==> config.mk <==
export PLATFORM = asap7
export DESIGN_NAME = adat_rx_param
export DESIGN_NICKNAME = d
export VERILOG_FILES = /design/src/rtl/adat_rx_param.sv
export SDC_FILE = /design/constraint.sdc
export NUM_CORES = 1
export LEC_CHECK = 0
export BUFFER_PORTS_ARGS = -buffer_cell BUFx2_ASAP7_75t_R
export CAP_MARGIN = 15
export CORE_ASPECT_RATIO = 1.5
export CORE_UTILIZATION = 40
export CORNER = BC
export DETAILED_ROUTE_END_ITERATION = 16
export PLACE_DENSITY = 0.63
export RECOVER_POWER = 100
export SYNTH_ARGS = -nofsm -noshare
export SYNTH_HDL_FRONTEND = slang
export SYNTH_SLANG_ARGS = --single-unit
==> constraint.sdc <==
# times in ps, capacitances in fF
create_clock -name clk -period 440 [get_ports clk]
set_input_delay 44 -clock clk [delete_from_list [all_inputs] [get_ports clk]]
set_output_delay 44 -clock clk [all_outputs]
set_load 10 [all_outputs]
==> src/rtl/adat_rx_param.sv <==
`timescale 1ns/1ps
// ADAT optical-line receiver.
// Recovers NRZI bits from an oversampled line and finds the 10-bit sync gap.
// It then captures the 245-bit field, checks the separator bits and delivers
// the channel samples and the user nibble through a valid/ready port.
// Ports:
//   clk, rst_n     system clock, synchronous active-low reset
//   adat_in        raw asynchronous NRZI line
//   m_valid/ready  frame handshake; m_data holds NUM_CH x SAMPLE_W samples, m_user the user nibble
//   locked         LOCK_FRAMES consecutive good frames have been seen
//   frame_err      one-clock pulse for each rejected frame
//   overrun        sticky; a good frame was dropped while output was held
module adat_rx_param #(
    parameter int CLK_PER_BIT = 8,
    parameter int NUM_CH      = 8,
    parameter int SAMPLE_W    = 24,
    parameter int SYNC_CLKS   = 60,
    parameter int LOCK_FRAMES = 4
) (
    input  logic                       clk,
    input  logic                       rst_n,
    input  logic                       adat_in,
    output logic                       m_valid,
    input  logic                       m_ready,
    output logic [NUM_CH*SAMPLE_W-1:0] m_data,
    output logic [3:0]                 m_user,
    output logic                       locked,
    output logic                       frame_err,
    output logic                       overrun
);

    localparam int FIELD_BITS = 245;
    localparam int PH_W       = $clog2(CLK_PER_BIT);
    localparam int GAP_W      = $clog2(SYNC_CLKS + 2);
    localparam int GOOD_W     = $clog2(LOCK_FRAMES + 1);

    typedef enum logic [2:0] {IDLE, HUNT, ALIGN, SHIFT, CHECK} state_t;

    state_t                   state, state_next;
    logic                     sync1, sync2, sync_prev;
    logic                     trans;
    logic [GAP_W-1:0]         gap_cnt;
    logic                     gap_over;
    logic [PH_W-1:0]          phase;
    logic                     sample_en;
    logic                     start;
    logic                     done;
    logic [7:0]               bit_cnt;
    logic                     prev_sample;
    logic                     gap_bad;
    logic [FIELD_BITS-1:0]    field;
    logic                     sep_ok;
    logic                     pass;
    logic                     load;
    logic [23:0]              word;
    logic [NUM_CH*SAMPLE_W-1:0] frame_data;
    logic [GOOD_W-1:0]        good_cnt, good_next;

    assign trans     = sync2 ^ sync_prev;
    assign gap_over  = gap_cnt > GAP_W'(SYNC_CLKS);
    assign start     = (state == ALIGN) && trans;
    assign sample_en = (state == SHIFT) && (phase == PH_W'(CLK_PER_BIT / 2 - 1));
    assign done      = sample_en && (bit_cnt == 8'(FIELD_BITS));

    // Synchroniser plus the previous-value flop used for edge detection.
    always_ff @(posedge clk) begin
        if (!rst_n) begin
            sync1     <= 1'b0;
            sync2     <= 1'b0;
            sync_prev <= 1'b0;
        end else begin
            sync1     <= adat_in;
            sync2     <= sync1;
            sync_prev <= sync2;
        end
    end

    always_ff @(posedge clk) begin
        if (!rst_n) begin
            gap_cnt <= '0;
            phase   <= '0;
        end else begin
            if (trans)
                gap_cnt <= '0;
            else if (gap_cnt != '1)
                gap_cnt <= gap_cnt + 1'b1;

            if (trans || start)
                phase <= '0;
            else if (phase == PH_W'(CLK_PER_BIT - 1))
                phase <= '0;
            else
                phase <= phase + 1'b1;
        end
    end

    always_ff @(posedge clk) begin
        if (!rst_n)
            state <= IDLE;
        else
            state <= state_next;
    end

    always_comb begin
        state_next = state;
        case (state)
            IDLE:    state_next = HUNT;
            HUNT:    if (gap_over) state_next = ALIGN;
            ALIGN:   if (trans) state_next = SHIFT;
            SHIFT:   if (done) state_next = CHECK;
            CHECK:   state_next = HUNT;
            default: state_next = IDLE;
        endcase
    end

    // Sample 0 falls inside the sync '1' and only seeds the NRZI reference;
    // samples 1..245 are the decoded field bits.
    always_ff @(posedge clk) begin
        if (!rst_n) begin
            bit_cnt     <= '0;
            prev_sample <= 1'b0;
            gap_bad     <= 1'b0;
            field       <= '0;
        end else if (start) begin
            bit_cnt <= '0;
            gap_bad <= 1'b0;
        end else if (state == SHIFT) begin
            if (gap_over)
                gap_bad <= 1'b1;
            if (sample_en) begin
                prev_sample <= sync2;
                bit_cnt     <= bit_cnt + 1'b1;
                if (bit_cnt != '0)
                    field <= {field[FIELD_BITS-2:0], sync2 ^ prev_sample};
            end
        end
    end

    // Field offset i sits at field[FIELD_BITS-1-i].
    always_comb begin
        sep_ok = 1'b1;
        for (int unsigned j = 0; j < 49; j++)
            sep_ok = sep_ok & field[FIELD_BITS - 5 - 5 * j];
    end

    always_comb begin
        frame_data = '0;
        word       = '0;
        for (int unsigned c = 0; c < NUM_CH; c++) begin
            for (int unsigned k = 0; k < 6; k++)
                word[23 - 4 * k -: 4] = field[FIELD_BITS - 6 - 30 * c - 5 * k -: 4];
            frame_data[c * SAMPLE_W +: SAMPLE_W] = word[23 -: SAMPLE_W];
        end
    end

    assign pass      = sep_ok && !gap_bad;
    assign load      = (state == CHECK) && pass && locked && (!m_valid || m_ready);
    assign good_next = (good_cnt == GOOD_W'(LOCK_FRAMES)) ? good_cnt : good_cnt + 1'b1;

    always_ff @(posedge clk) begin
        if (!rst_n) begin
            good_cnt  <= '0;
            locked    <= 1'b0;
            frame_err <= 1'b0;
            overrun   <= 1'b0;
            m_valid   <= 1'b0;
            m_data    <= '0;
            m_user    <= '0;
        end else begin
            frame_err <= 1'b0;
            if (state == CHECK) begin
                if (!pass) begin
                    frame_err <= 1'b1;
                    good_cnt  <= '0;
                    locked    <= 1'b0;
                end else begin
                    good_cnt <= good_next;
                    if (good_next == GOOD_W'(LOCK_FRAMES))
                        locked <= 1'b1;
                    if (locked && m_valid && !m_ready)
                        overrun <= 1'b1;
                end
            end

            if (load) begin
                m_valid <= 1'b1;
                m_data  <= frame_data;
                m_user  <= field[FIELD_BITS-1 -: 4];
            end else if (m_valid && m_ready) begin
                m_valid <= 1'b0;
            end
        end
    end

endmodule

==> metrics.yaml, run 1 <==
ys_warn_count: 1
worst-endpoint-required_ps: 506
setup_viol_count_final: 0
core-area_um2: 728
die_y_um: 35.2
finClkSkew_ps: 9.58
layout_common_cells: "473 x DFFHQNx1, 462 x INVx1, 402 x OA21x2"
netlist_instances: 2344
final_area_um2: 315
cts_hold_buf: 3
register_area_um2: 138
cts_buffer_depth: 3
dp_hpwl_um: 3690
worstSetupPathType: "input port to flop"
die_w_um: 24.2
cts_setup_buffers: 0
vias_per_cell: 7.10
crit_arrival_ps: 472
cts_resized: 0
cp-end-kind: "flop"
cts_tree: "done"
clk_pin_slew_ps: 14
ys_ff_latch: 473
drt_iter0_drc: 638
synth_nets: 2348
antenna_left: 0
outcome: "finished clean"
hp-class: "input port to flop"
start_util_pct: 40.5
fin_setup_tns_ps: 0
dr.pass1.iters: 4
nNetsFinal: 2416
finalHoldViolations: 0
route.m3.wl_um: 2860
grt_max_degree: 205
slew_headroom_pct: 9.98
antenna_cells: 0
final.fill_count: 3592
grt_pass1_wl_um: 8820
cts_buffers: 23
vdd_drop_max_v: 0.00720
track_usage_pct: 7.72
fp-row-count: 122
powerDensity_mw_per_mm2: 8800
startpoint_type: "input port"
final_common_cell: "DFFHQNx1"
m2Wirelength_um: 2330
ys_types: 26
num_io_pins: 204
total_power_uw: 2770
drt-total-wl_um: 5680
wl_per_cell_um: 2.13
postSynthAreaPerCell_um2: 0.126
period_minus_slack_ps: 405
finalMaxSlewViolations: 0
fin_util_pct: 43.2
holdWs_ps: 8.23
gp_congestion: 0.550
cts.sinks: 473
root_buffer: "BUFx8"
area_growth_syn_to_layout_pct: 6.78
drive_above_1_share_pct: 39.6
dieArea_um2: 851
wl_m4_um: 338
tightestPinTransition_ps: 288
cts-htree-levels: 1
synth-seq-area-share_pct: 46.8
syn_area_um2: 295
clkLatencyLatePin_ps: 75
post-route-drc-count: 0
grt_pass1_vias: 17457
drv_cap: 0
fin_crit_sh_pct: 92.1
path_max_fanout: 112
clock.fmax_mhz: 2470
rsz0062_at_grt: "false"
vias: 18952
grt_overflow: 0
multi_input_area_um2: 121
io_buffers: 203
p_leak_uw: 0.226
placed_area_um2: 305
==> kinds of logic (layout without fill, tap and decap cells) <==
| kind of cell | Yosys count | after routing | share of synthesized area [%] |
|---|---|---|---|
| AO/OA/AOI/OAI | 668 | 668 | 24.5 |
| buffers and inverters | 661 | 742 | 12.1 |
| XOR/XNOR | 9 | 9 | 0.490 |
| flip-flops | 473 | 473 | 46.8 |
| AND/OR/NAND/NOR | 533 | 533 | 16.1 |
==> synthesized netlist by cell type (all sizes together) <==
cell / instances / area, µm²
XOR2: 4 / 0.642
AO22: 1 / 0.131
OR2: 6 / 0.525
DFFHQN: 473 / 138
OA21: 402 / 41.0
BUF: 199 / 15.5
OAI21: 4 / 0.467
INV: 462 / 20.2
AND2: 9 / 0.787
NAND2: 250 / 21.9
AOI211: 1 / 0.175
AND5: 3 / 0.350
AND3: 209 / 18.3
OA31: 1 / 0.219
AO221: 1 / 0.146
NOR2: 13 / 1.14
OR5: 7 / 0.816
OR3: 16 / 1.40
OR4: 12 / 1.22
OA211: 251 / 29.3
AO21: 7 / 0.612
AND4: 4 / 0.408
NOR3: 4 / 0.642
XNOR2: 5 / 0.802
==> critical path, stage by stage <==
cell     delay, ps
BUFx2           64
BUFx16f         52
BUFx2          106
OA211x2         80
==> report_power, final <==
part | switching [µW] | leakage [µW] | internal [µW] | total (µW)
Clock | 563 | 0.00877 | 548 | 1110
Sequential | 3.21 | 0.0780 | 1620 | 1620
Combinational | 26.3 | 0.139 | 8.88 | 35.3
Total | 593 | 0.226 | 2180 | 2770
==> layout make-up <==
| cell class | instances | area share, % |
|---|---|---|
| Sequential cell | 473 | 43.8 |
| Clock buffer | 32 | 2.69 |
| Clock inverter | 6 | 0.250 |
| Inverter | 462 | 6.42 |
| Tap cell | 244 | 2.26 |
| Multi-Input combinational cell | 1210 | 38.5 |
| Timing Repair Buffer | 242 | 6.03 |
==> registers in the layout (all words and copies together), names as in the netlist <==
name	cells
field	245
m_data	192
bit_cnt	8
gap_cnt	6
m_user	4
good_cnt	3
phase	3
state	3
frame_err	1
gap_bad	1
locked	1
m_valid	1
overrun	1
prev_sample	1
sync1	1
sync2	1
sync_prev	1
==> routing by layer <==
layer  global-route usage [%]  share of wire [%]  up-vias
M1                          -                  -     7732
M2                       17.9                 41    10346
M3                       16.5                 50      733
M4                       1.49                6.0      139
M5                       1.53                2.6        2
M6                          0              0.035        0
M7                          0                  0        -
==> path summary, 6_finish.rpt <==
kind / startpoint / cells past startpoint / to / slack, ps
min: adat_in / 4 / sync1$_SDFF_PN0_ / 8
max reg2reg: state[2]$_SDFFE_PN0P_ / 7 / field[29]$_SDFFE_PN0P_ / 37
min reg2reg: sync1$_SDFF_PN0_ / 1 / sync2$_SDFF_PN0_ / 34
max: rst_n / 4 / field[121]$_SDFFE_PN0P_ / 35
==> stage by stage <==
stage | worst slack [ps] | cells
final | 34.7 | 2669
after global routing | 40.3 | 2669
after CTS | 139 | 2667
after detailed placement | 138 | 2626
after global placement | 145 | 2626
after floorplan | 202 | 2344
Note: power is estimated with default switching activity, not from simulation.
==> inputs of run 2 (changes only) <==
PLACE_DENSITY = 0.65   (was 0.63)
clock period = 370 ps   (was 440 ps; I/O delays follow)
==> run 2 against run 1 <==
Net effect: routed wire length rose by 1.6%; the run now ends with max-slew violations unresolved; critical path type is now flop to flop; largest power group unchanged; clock skew rose by 3.1 ps; largest cell class unchanged; global-route usage rose by 0.18 points; combinational power rose by 24%; clock-buffer cell count rose by 4; highest routed layer is now M5; worst hold slack improved by 2.8 ps; first-iteration DRC count fell by 20%.
==> metrics.yaml, run 2 (synthesis results as in run 1) <==
failed_checks: "max-slew violations"
worstSetupPathType: "flop to flop"
grt_max_degree: 118  # -42%
wl_per_cell_um: 2.14  # +0.74%
drive_above_1_share_pct: 40.2  # +0.57 points
regMostFlops: "field"
post-route-drc-count: 0  # unchanged
rsz0062_at_grt: "false"
max_stage_delay_ps: 68  # -37 ps
worst-endpoint-required_ps: 430  # -76 ps
cp_slowest_cell: "BUFx2"
crit_arrival_ps: 394  # -77 ps
vias: 18992  # +0.21%
cts_buffers: 24  # +4.3%
drt_iter0_drc: 511  # -20%
num_io_pins: 204  # unchanged
finalMaxSlewViolations: 111  # +111
cp-end-kind: "flop"
dieArea_um2: 851  # unchanged
fin_setup_tns_ps: 0  # unchanged
clkLatencyLatePin_ps: 79  # +4 ps
vdd_drop_max_v: 0.0113  # +57%
fp-row-count: 122  # unchanged
final_common_cell: "DFFHQNx1"
fin_crit_sh_pct: 90.3
root_buffer: "BUFx8"
slew_headroom_pct: -11.1  # -21 points
drt-total-wl_um: 5770  # +1.6%
grt_pass1_wl_um: 9040  # +2.4%
clock.fmax_mhz: 2990
path_max_fanout: 53  # -53%
layout_common_cells: "473 x DFFHQNx1, 462 x INVx1, 402 x OA21x2"
grt_pass1_vias: 17761  # +1.7%
largest_register_ffs: 245  # unchanged
die_w_um: 24.2  # unchanged
final.fill_count: 3564  # -0.78%
finalHoldViolations: 0  # unchanged
finClkSkew_ps: 12.7  # +3.13 ps
antenna_cells: 0  # unchanged
start_util_pct: 40.5  # unchanged
outcome: "finished with violations"
track_usage_pct: 7.90  # +0.18 points
powerDensity_mw_per_mm2: 11000  # +25%
cts_buffer_depth: 3  # unchanged
setup_viol_count_final: 0  # unchanged
antenna_left: 0  # unchanged
area_growth_syn_to_layout_pct: 7.95
cts_tree: "done"
hp-class: "input port to flop"
placed_area_um2: 307  # +0.53%
die_y_um: 35.2  # unchanged
dp_hpwl_um: 3890  # +5.6%
cts-htree-levels: 1  # unchanged
drv_cap: 0  # unchanged
period_minus_slack_ps: 334
cts.sinks: 473  # unchanged
crit_path_frequent_cell: "BUFx2"
p_leak_uw: 0.229  # +1.6%
dr.pass1.iters: 4  # unchanged
clk_pin_slew_ps: 18  # +4 ps
largest_registers: "field x245, m_data x192, bit_cnt x8"
vias_per_cell: 7.05  # -0.65%
crit_chain: "INVx1 -> OR3x1 -> AOI211x1 -> BUFx2 -> BUFx2 -> OA211x2"
io_buffers: 203  # unchanged
startpoint_type: "flop"
core-area_um2: 728  # unchanged
gp_congestion: 0.541  # -1.7%
grt_overflow: 0  # unchanged
nNetsFinal: 2435  # +0.79%
final_area_um2: 318  # +1.1%
tightestPinTransition_ps: 356  # +67.5 ps
run 2: changes by cell type in the layout (fill, tap and decap cells not counted), sizes merged:
| cell | previous run | this run |
|---|---|---|
| CKINVDC | 1 | 2 |
| BUF | 274 | 296 |
run 2: through the flow:
| stage | util (%) | power [µW] | hold WS [ps] | instances | setup WS (ps) |
|---|---|---|---|---|---|
| 2_1_floorplan | - | 2040 | 32.7 | 2344 | 132 |
| 3_3_place_gp | 42.2 | 2040 | 37.9 | 2644 | 72.4 |
| 3_5_place_dp | 42.2 | 2040 | 39.0 | 2644 | 70.1 |
| 4_1_cts | 43.8 | 3510 | 5.61 | 2692 | 69.1 |
| 5_1_grt | 43.7 | 3550 | 7.96 | 2692 | 30.4 |
| 6_report | 43.7 | 3490 | 11.1 | 2692 | 35.8 |
run 2: where the power goes:
part | switching (µW) | internal [µW]
sequential | 3.79 | 1920
clock | 710 | 806
combinational | 31.8 | 11.7
run 2: area by class of cell:
type / count / area [µm²] / area share, %
clock buffers: 36 / 10.2 / 3.21
clock inverters: 7 / 1.34 / 0.422
inverters: 462 / 20.2 / 6.35
multi-input cells: 1210 / 121 / 38.0
flip-flops and latches: 473 / 138 / 43.4
well taps: 244 / 7.12 / 2.24
repair buffers: 260 / 20.2 / 6.35
run 2: repair_timing:
action	4_1_cts	5_1_grt
endpoints found under the hold margin	3	0
setup buffers	0	0
endpoints found under the setup margin	0	0
gates resized for setup	0	0
hold buffers	5	0
run 2: path summary, 6_finish.rpt:
kind,from,end,slack (ps),depth (start not counted)
worst min register to register,sync1$_SDFF_PN0_,sync2$_SDFF_PN0_,30,1
worst min-delay path,adat_in,sync1$_SDFF_PN0_,11,5
worst max register to register,state[2]$_SDFFE_PN0P_,field[238]$_SDFFE_PN0P_,36,6
worst max-delay path,state[2]$_SDFFE_PN0P_,field[238]$_SDFFE_PN0P_,36,6
run 2: worst max-delay path, delay by kind of cell, from the launching register on:
| family | cells | cell delay [ps] |
|---|---|---|
| AOI/OAI and AO/OA | 2 | 69 |
| buffers and inverters | 3 | 114 |
| and+or+nand+nor | 1 | 44 |
| DFF | 1 | 56 |
run 2: routing by layer:
metal,wire length [µm],track usage [%],up-vias
M1,-,-,7775
M2,2360,18.4,10386
M3,2950,17.0,697
M4,318,1.33,134
M5,140,1.43,0
M6,0,0,0
M7,0,0,-
==> inputs of run 3 (changes only) <==
CORE_ASPECT_RATIO = unset   (was 1.5)
==> run 3 against run 2 <==
Net effect: the flow now finishes without violations; worst setup slack gained 6.2 ps; routed wire length shrank 0.73%; non-clock buffer count shrank 4; first-iteration DRC count grew 9.8%; critical endpoint is now m_data[140]$_SDFFE_PN0P_; combinational power shrank 6.0%.
==> metrics.yaml, run 3 (synthesis results as in run 1) <==
wl_per_cell_um: 2.12  # -0.88%
worst-endpoint-required_ps: 436  # +6 ps
crit_path_frequent_cell: "OA21x2"
clock.fmax_mhz: 3050  # +1.9%
dieArea_um2: 849  # -0.26%
worstHoldStart: "adat_in"
worst_r2r_path_depth: 6  # unchanged
startpoint_type: "flop"
cp-end-kind: "flop"
register_area_um2: 138  # unchanged
clk_pin_slew_ps: 14  # -4 ps
antenna_cells: 0  # unchanged
largest_registers: "field x245, m_data x192, bit_cnt x8"
r2r-start: "field[170]$_SDFFE_PN0P_"
worstSetupPathType: "flop to flop"
fin_setup_tns_ps: 0  # unchanged
holdWs_ps: 4.53  # -6.53 ps
root_buffer: "BUFx8"
antenna_left: 0  # unchanged
vias_per_cell: 7.06  # +0.13%
drt-total-wl_um: 5720  # -0.73%
multi_input_area_um2: 121  # +0.11%
io_buffers: 203  # unchanged
outcome: "finished clean"
setup_viol_count_final: 0  # unchanged
r2r_setup_slack_ps: 42  # +6 ps
hold_end: "sync1$_SDFF_PN0_"
p_leak_uw: 0.229  # -0.21%
post-route-drc-count: 0  # unchanged
slew_headroom_pct: 10.3  # +21 points
grt_max_degree: 108  # -8.5%
hp-class: "input port to flop"
track_usage_pct: 7.80  # -0.10 points
finalMaxSlewViolations: 0  # -100%
powerDensity_mw_per_mm2: 11100  # +1.4%
crit_buf_inv: 1  # -2
tightestPinTransition_ps: 287  # -68.7 ps
grt_pass1_vias: 17642  # -0.67%
drv_cap: 0  # unchanged
largest_register_ffs: 245  # unchanged
crit_chain: "OR2x2 -> OR5x1 -> OR4x1 -> BUFx6f -> OA21x2 -> OA21x2"
crit_arrival_ps: 394  # about the same
final_common_cell: "DFFHQNx1"
cts_buffer_depth: 3  # unchanged
path_max_fanout: 44  # -17%
finClkSkew_ps: 11.0  # -1.72 ps
regMostFlops: "field"
cts.sinks: 473  # unchanged
crit_family: "simple AND/OR/NAND/NOR gates"
max_stage_delay_ps: 84  # +16 ps
start_util_pct: 40.2  # -0.24 points
die_y_um: 29.1  # -17%
gp_congestion: 0.549  # +1.6%
drt_iter0_drc: 561  # +9.8%
area_growth_syn_to_layout_pct: 7.86  # about the same
vdd_drop_max_v: 0.00703  # -38%
r2r-end: "m_data[140]$_SDFFE_PN0P_"
cp_slowest_cell: "OR4x1"
total_power_uw: 3530  # +1.3%
cts_resized: 0  # unchanged
dr.pass1.iters: 4  # unchanged
final.fill_count: 3582  # +0.51%
die_w_um: 29.1  # +21%
fin_crit_sh_pct: 88.6  # -1.7 points
cts_tree: "done"
core-area_um2: 732  # +0.61%
cts_buffers: 25  # +4.2%
vias: 19045  # +0.28%
cts-htree-levels: 1  # unchanged
layout_common_cells: "473 x DFFHQNx1, 462 x INVx1, 402 x OA21x2"
dp_hpwl_um: 3780  # -3.0%
cts_setup_buffers: 0  # unchanged
num_io_pins: 204  # unchanged
holdPathStages: 4  # -1
grt_pass1_wl_um: 9030  # about the same
grt_overflow: 0  # unchanged
nNetsFinal: 2432  # -0.12%
period_minus_slack_ps: 328  # -6.16 ps
rsz0062_at_grt: "false"
clkLatencyLatePin_ps: 77  # -2 ps
drive_above_1_share_pct: 40.1  # about the same
fp-row-count: 100  # -18%
finalHoldViolations: 0  # unchanged
run 3: cell types whose count changed in the layout (fill, tap and decap cells not counted), moves of 3 or more:
| cell | delta |
|---|---|
| BUFx3 | +3 |
| BUFx12 | +3 |
| BUFx6f | -6 |
| INVx3 | -4 |
run 3: final cells by class:
type                    count  share of cell area (%)
clock buffers              42                    3.58
clock inverters             2                  0.0826
inverters                 462                    6.36
multi-input cells        1210                    38.1
flip-flops and latches    473                    43.4
well taps                 251                    2.30
repair buffers            256                    6.14
run 3: where the power goes:
| group | switching (µW) | internal, µW |
|---|---|---|
| Combinational | 31.2 | 9.61 |
| Clock | 686 | 876 |
| Sequential | 3.76 | 1930 |
| Total | 721 | 2810 |
run 3: worst reg2reg max path, stage delays in order, from the launching register on:
cell and delay [ps]:
DFFHQNx1 49, OR2x2 24, OR5x1 36, OR4x1 85, BUFx6f 64, OA21x2 46
OA21x2 17
run 3: timing repair:
item / in CTS / in global routing
endpoints found under the hold margin: 8 / 0
setup endpoints to repair: 0 / 0
hold buffers: 5 / 0
run 3: metal layers:
| layer | GRT usage [%] | vias up | wire length (µm) |
|---|---|---|---|
| M7 | 0 | - | 0 |
| M6 | 0 | 0 | 0 |
| M5 | 1.34 | 0 | 144 |
| M4 | 1.58 | 144 | 337 |
| M3 | 15.1 | 693 | 2680 |
| M2 | 20.0 | 10440 | 2560 |
| M1 | - | 7768 | - |
run 3: worst max-delay path by stage:
stage	depth (start not counted)	to	from	slack (ps)
2_1_floorplan	8	m_data[151]$_SDFFE_PN0P_	locked$_SDFFE_PN0P_	132
3_3_place_gp	6	m_data[86]$_SDFFE_PN0P_	field[105]$_SDFFE_PN0P_	77
3_5_place_dp	6	m_data[101]$_SDFFE_PN0P_	field[105]$_SDFFE_PN0P_	75
4_1_cts	6	m_data[140]$_SDFFE_PN0P_	field[105]$_SDFFE_PN0P_	74
5_1_grt	6	m_data[140]$_SDFFE_PN0P_	field[170]$_SDFFE_PN0P_	33
6_report	6	m_data[140]$_SDFFE_PN0P_	field[170]$_SDFFE_PN0P_	42
run 3: through the flow:
step           worst slack [ps]  instance area, µm²  cells  utilization (%)
2_1_floorplan               132                 295   2344                -
3_3_place_gp               76.8                 307   2647             41.9
3_5_place_dp               74.7                 307   2647             41.9
4_1_cts                    74.1                 319   2696             43.5
5_1_grt                    33.2                 318   2696             43.4
6_report                   42.0                 318   2696             43.4
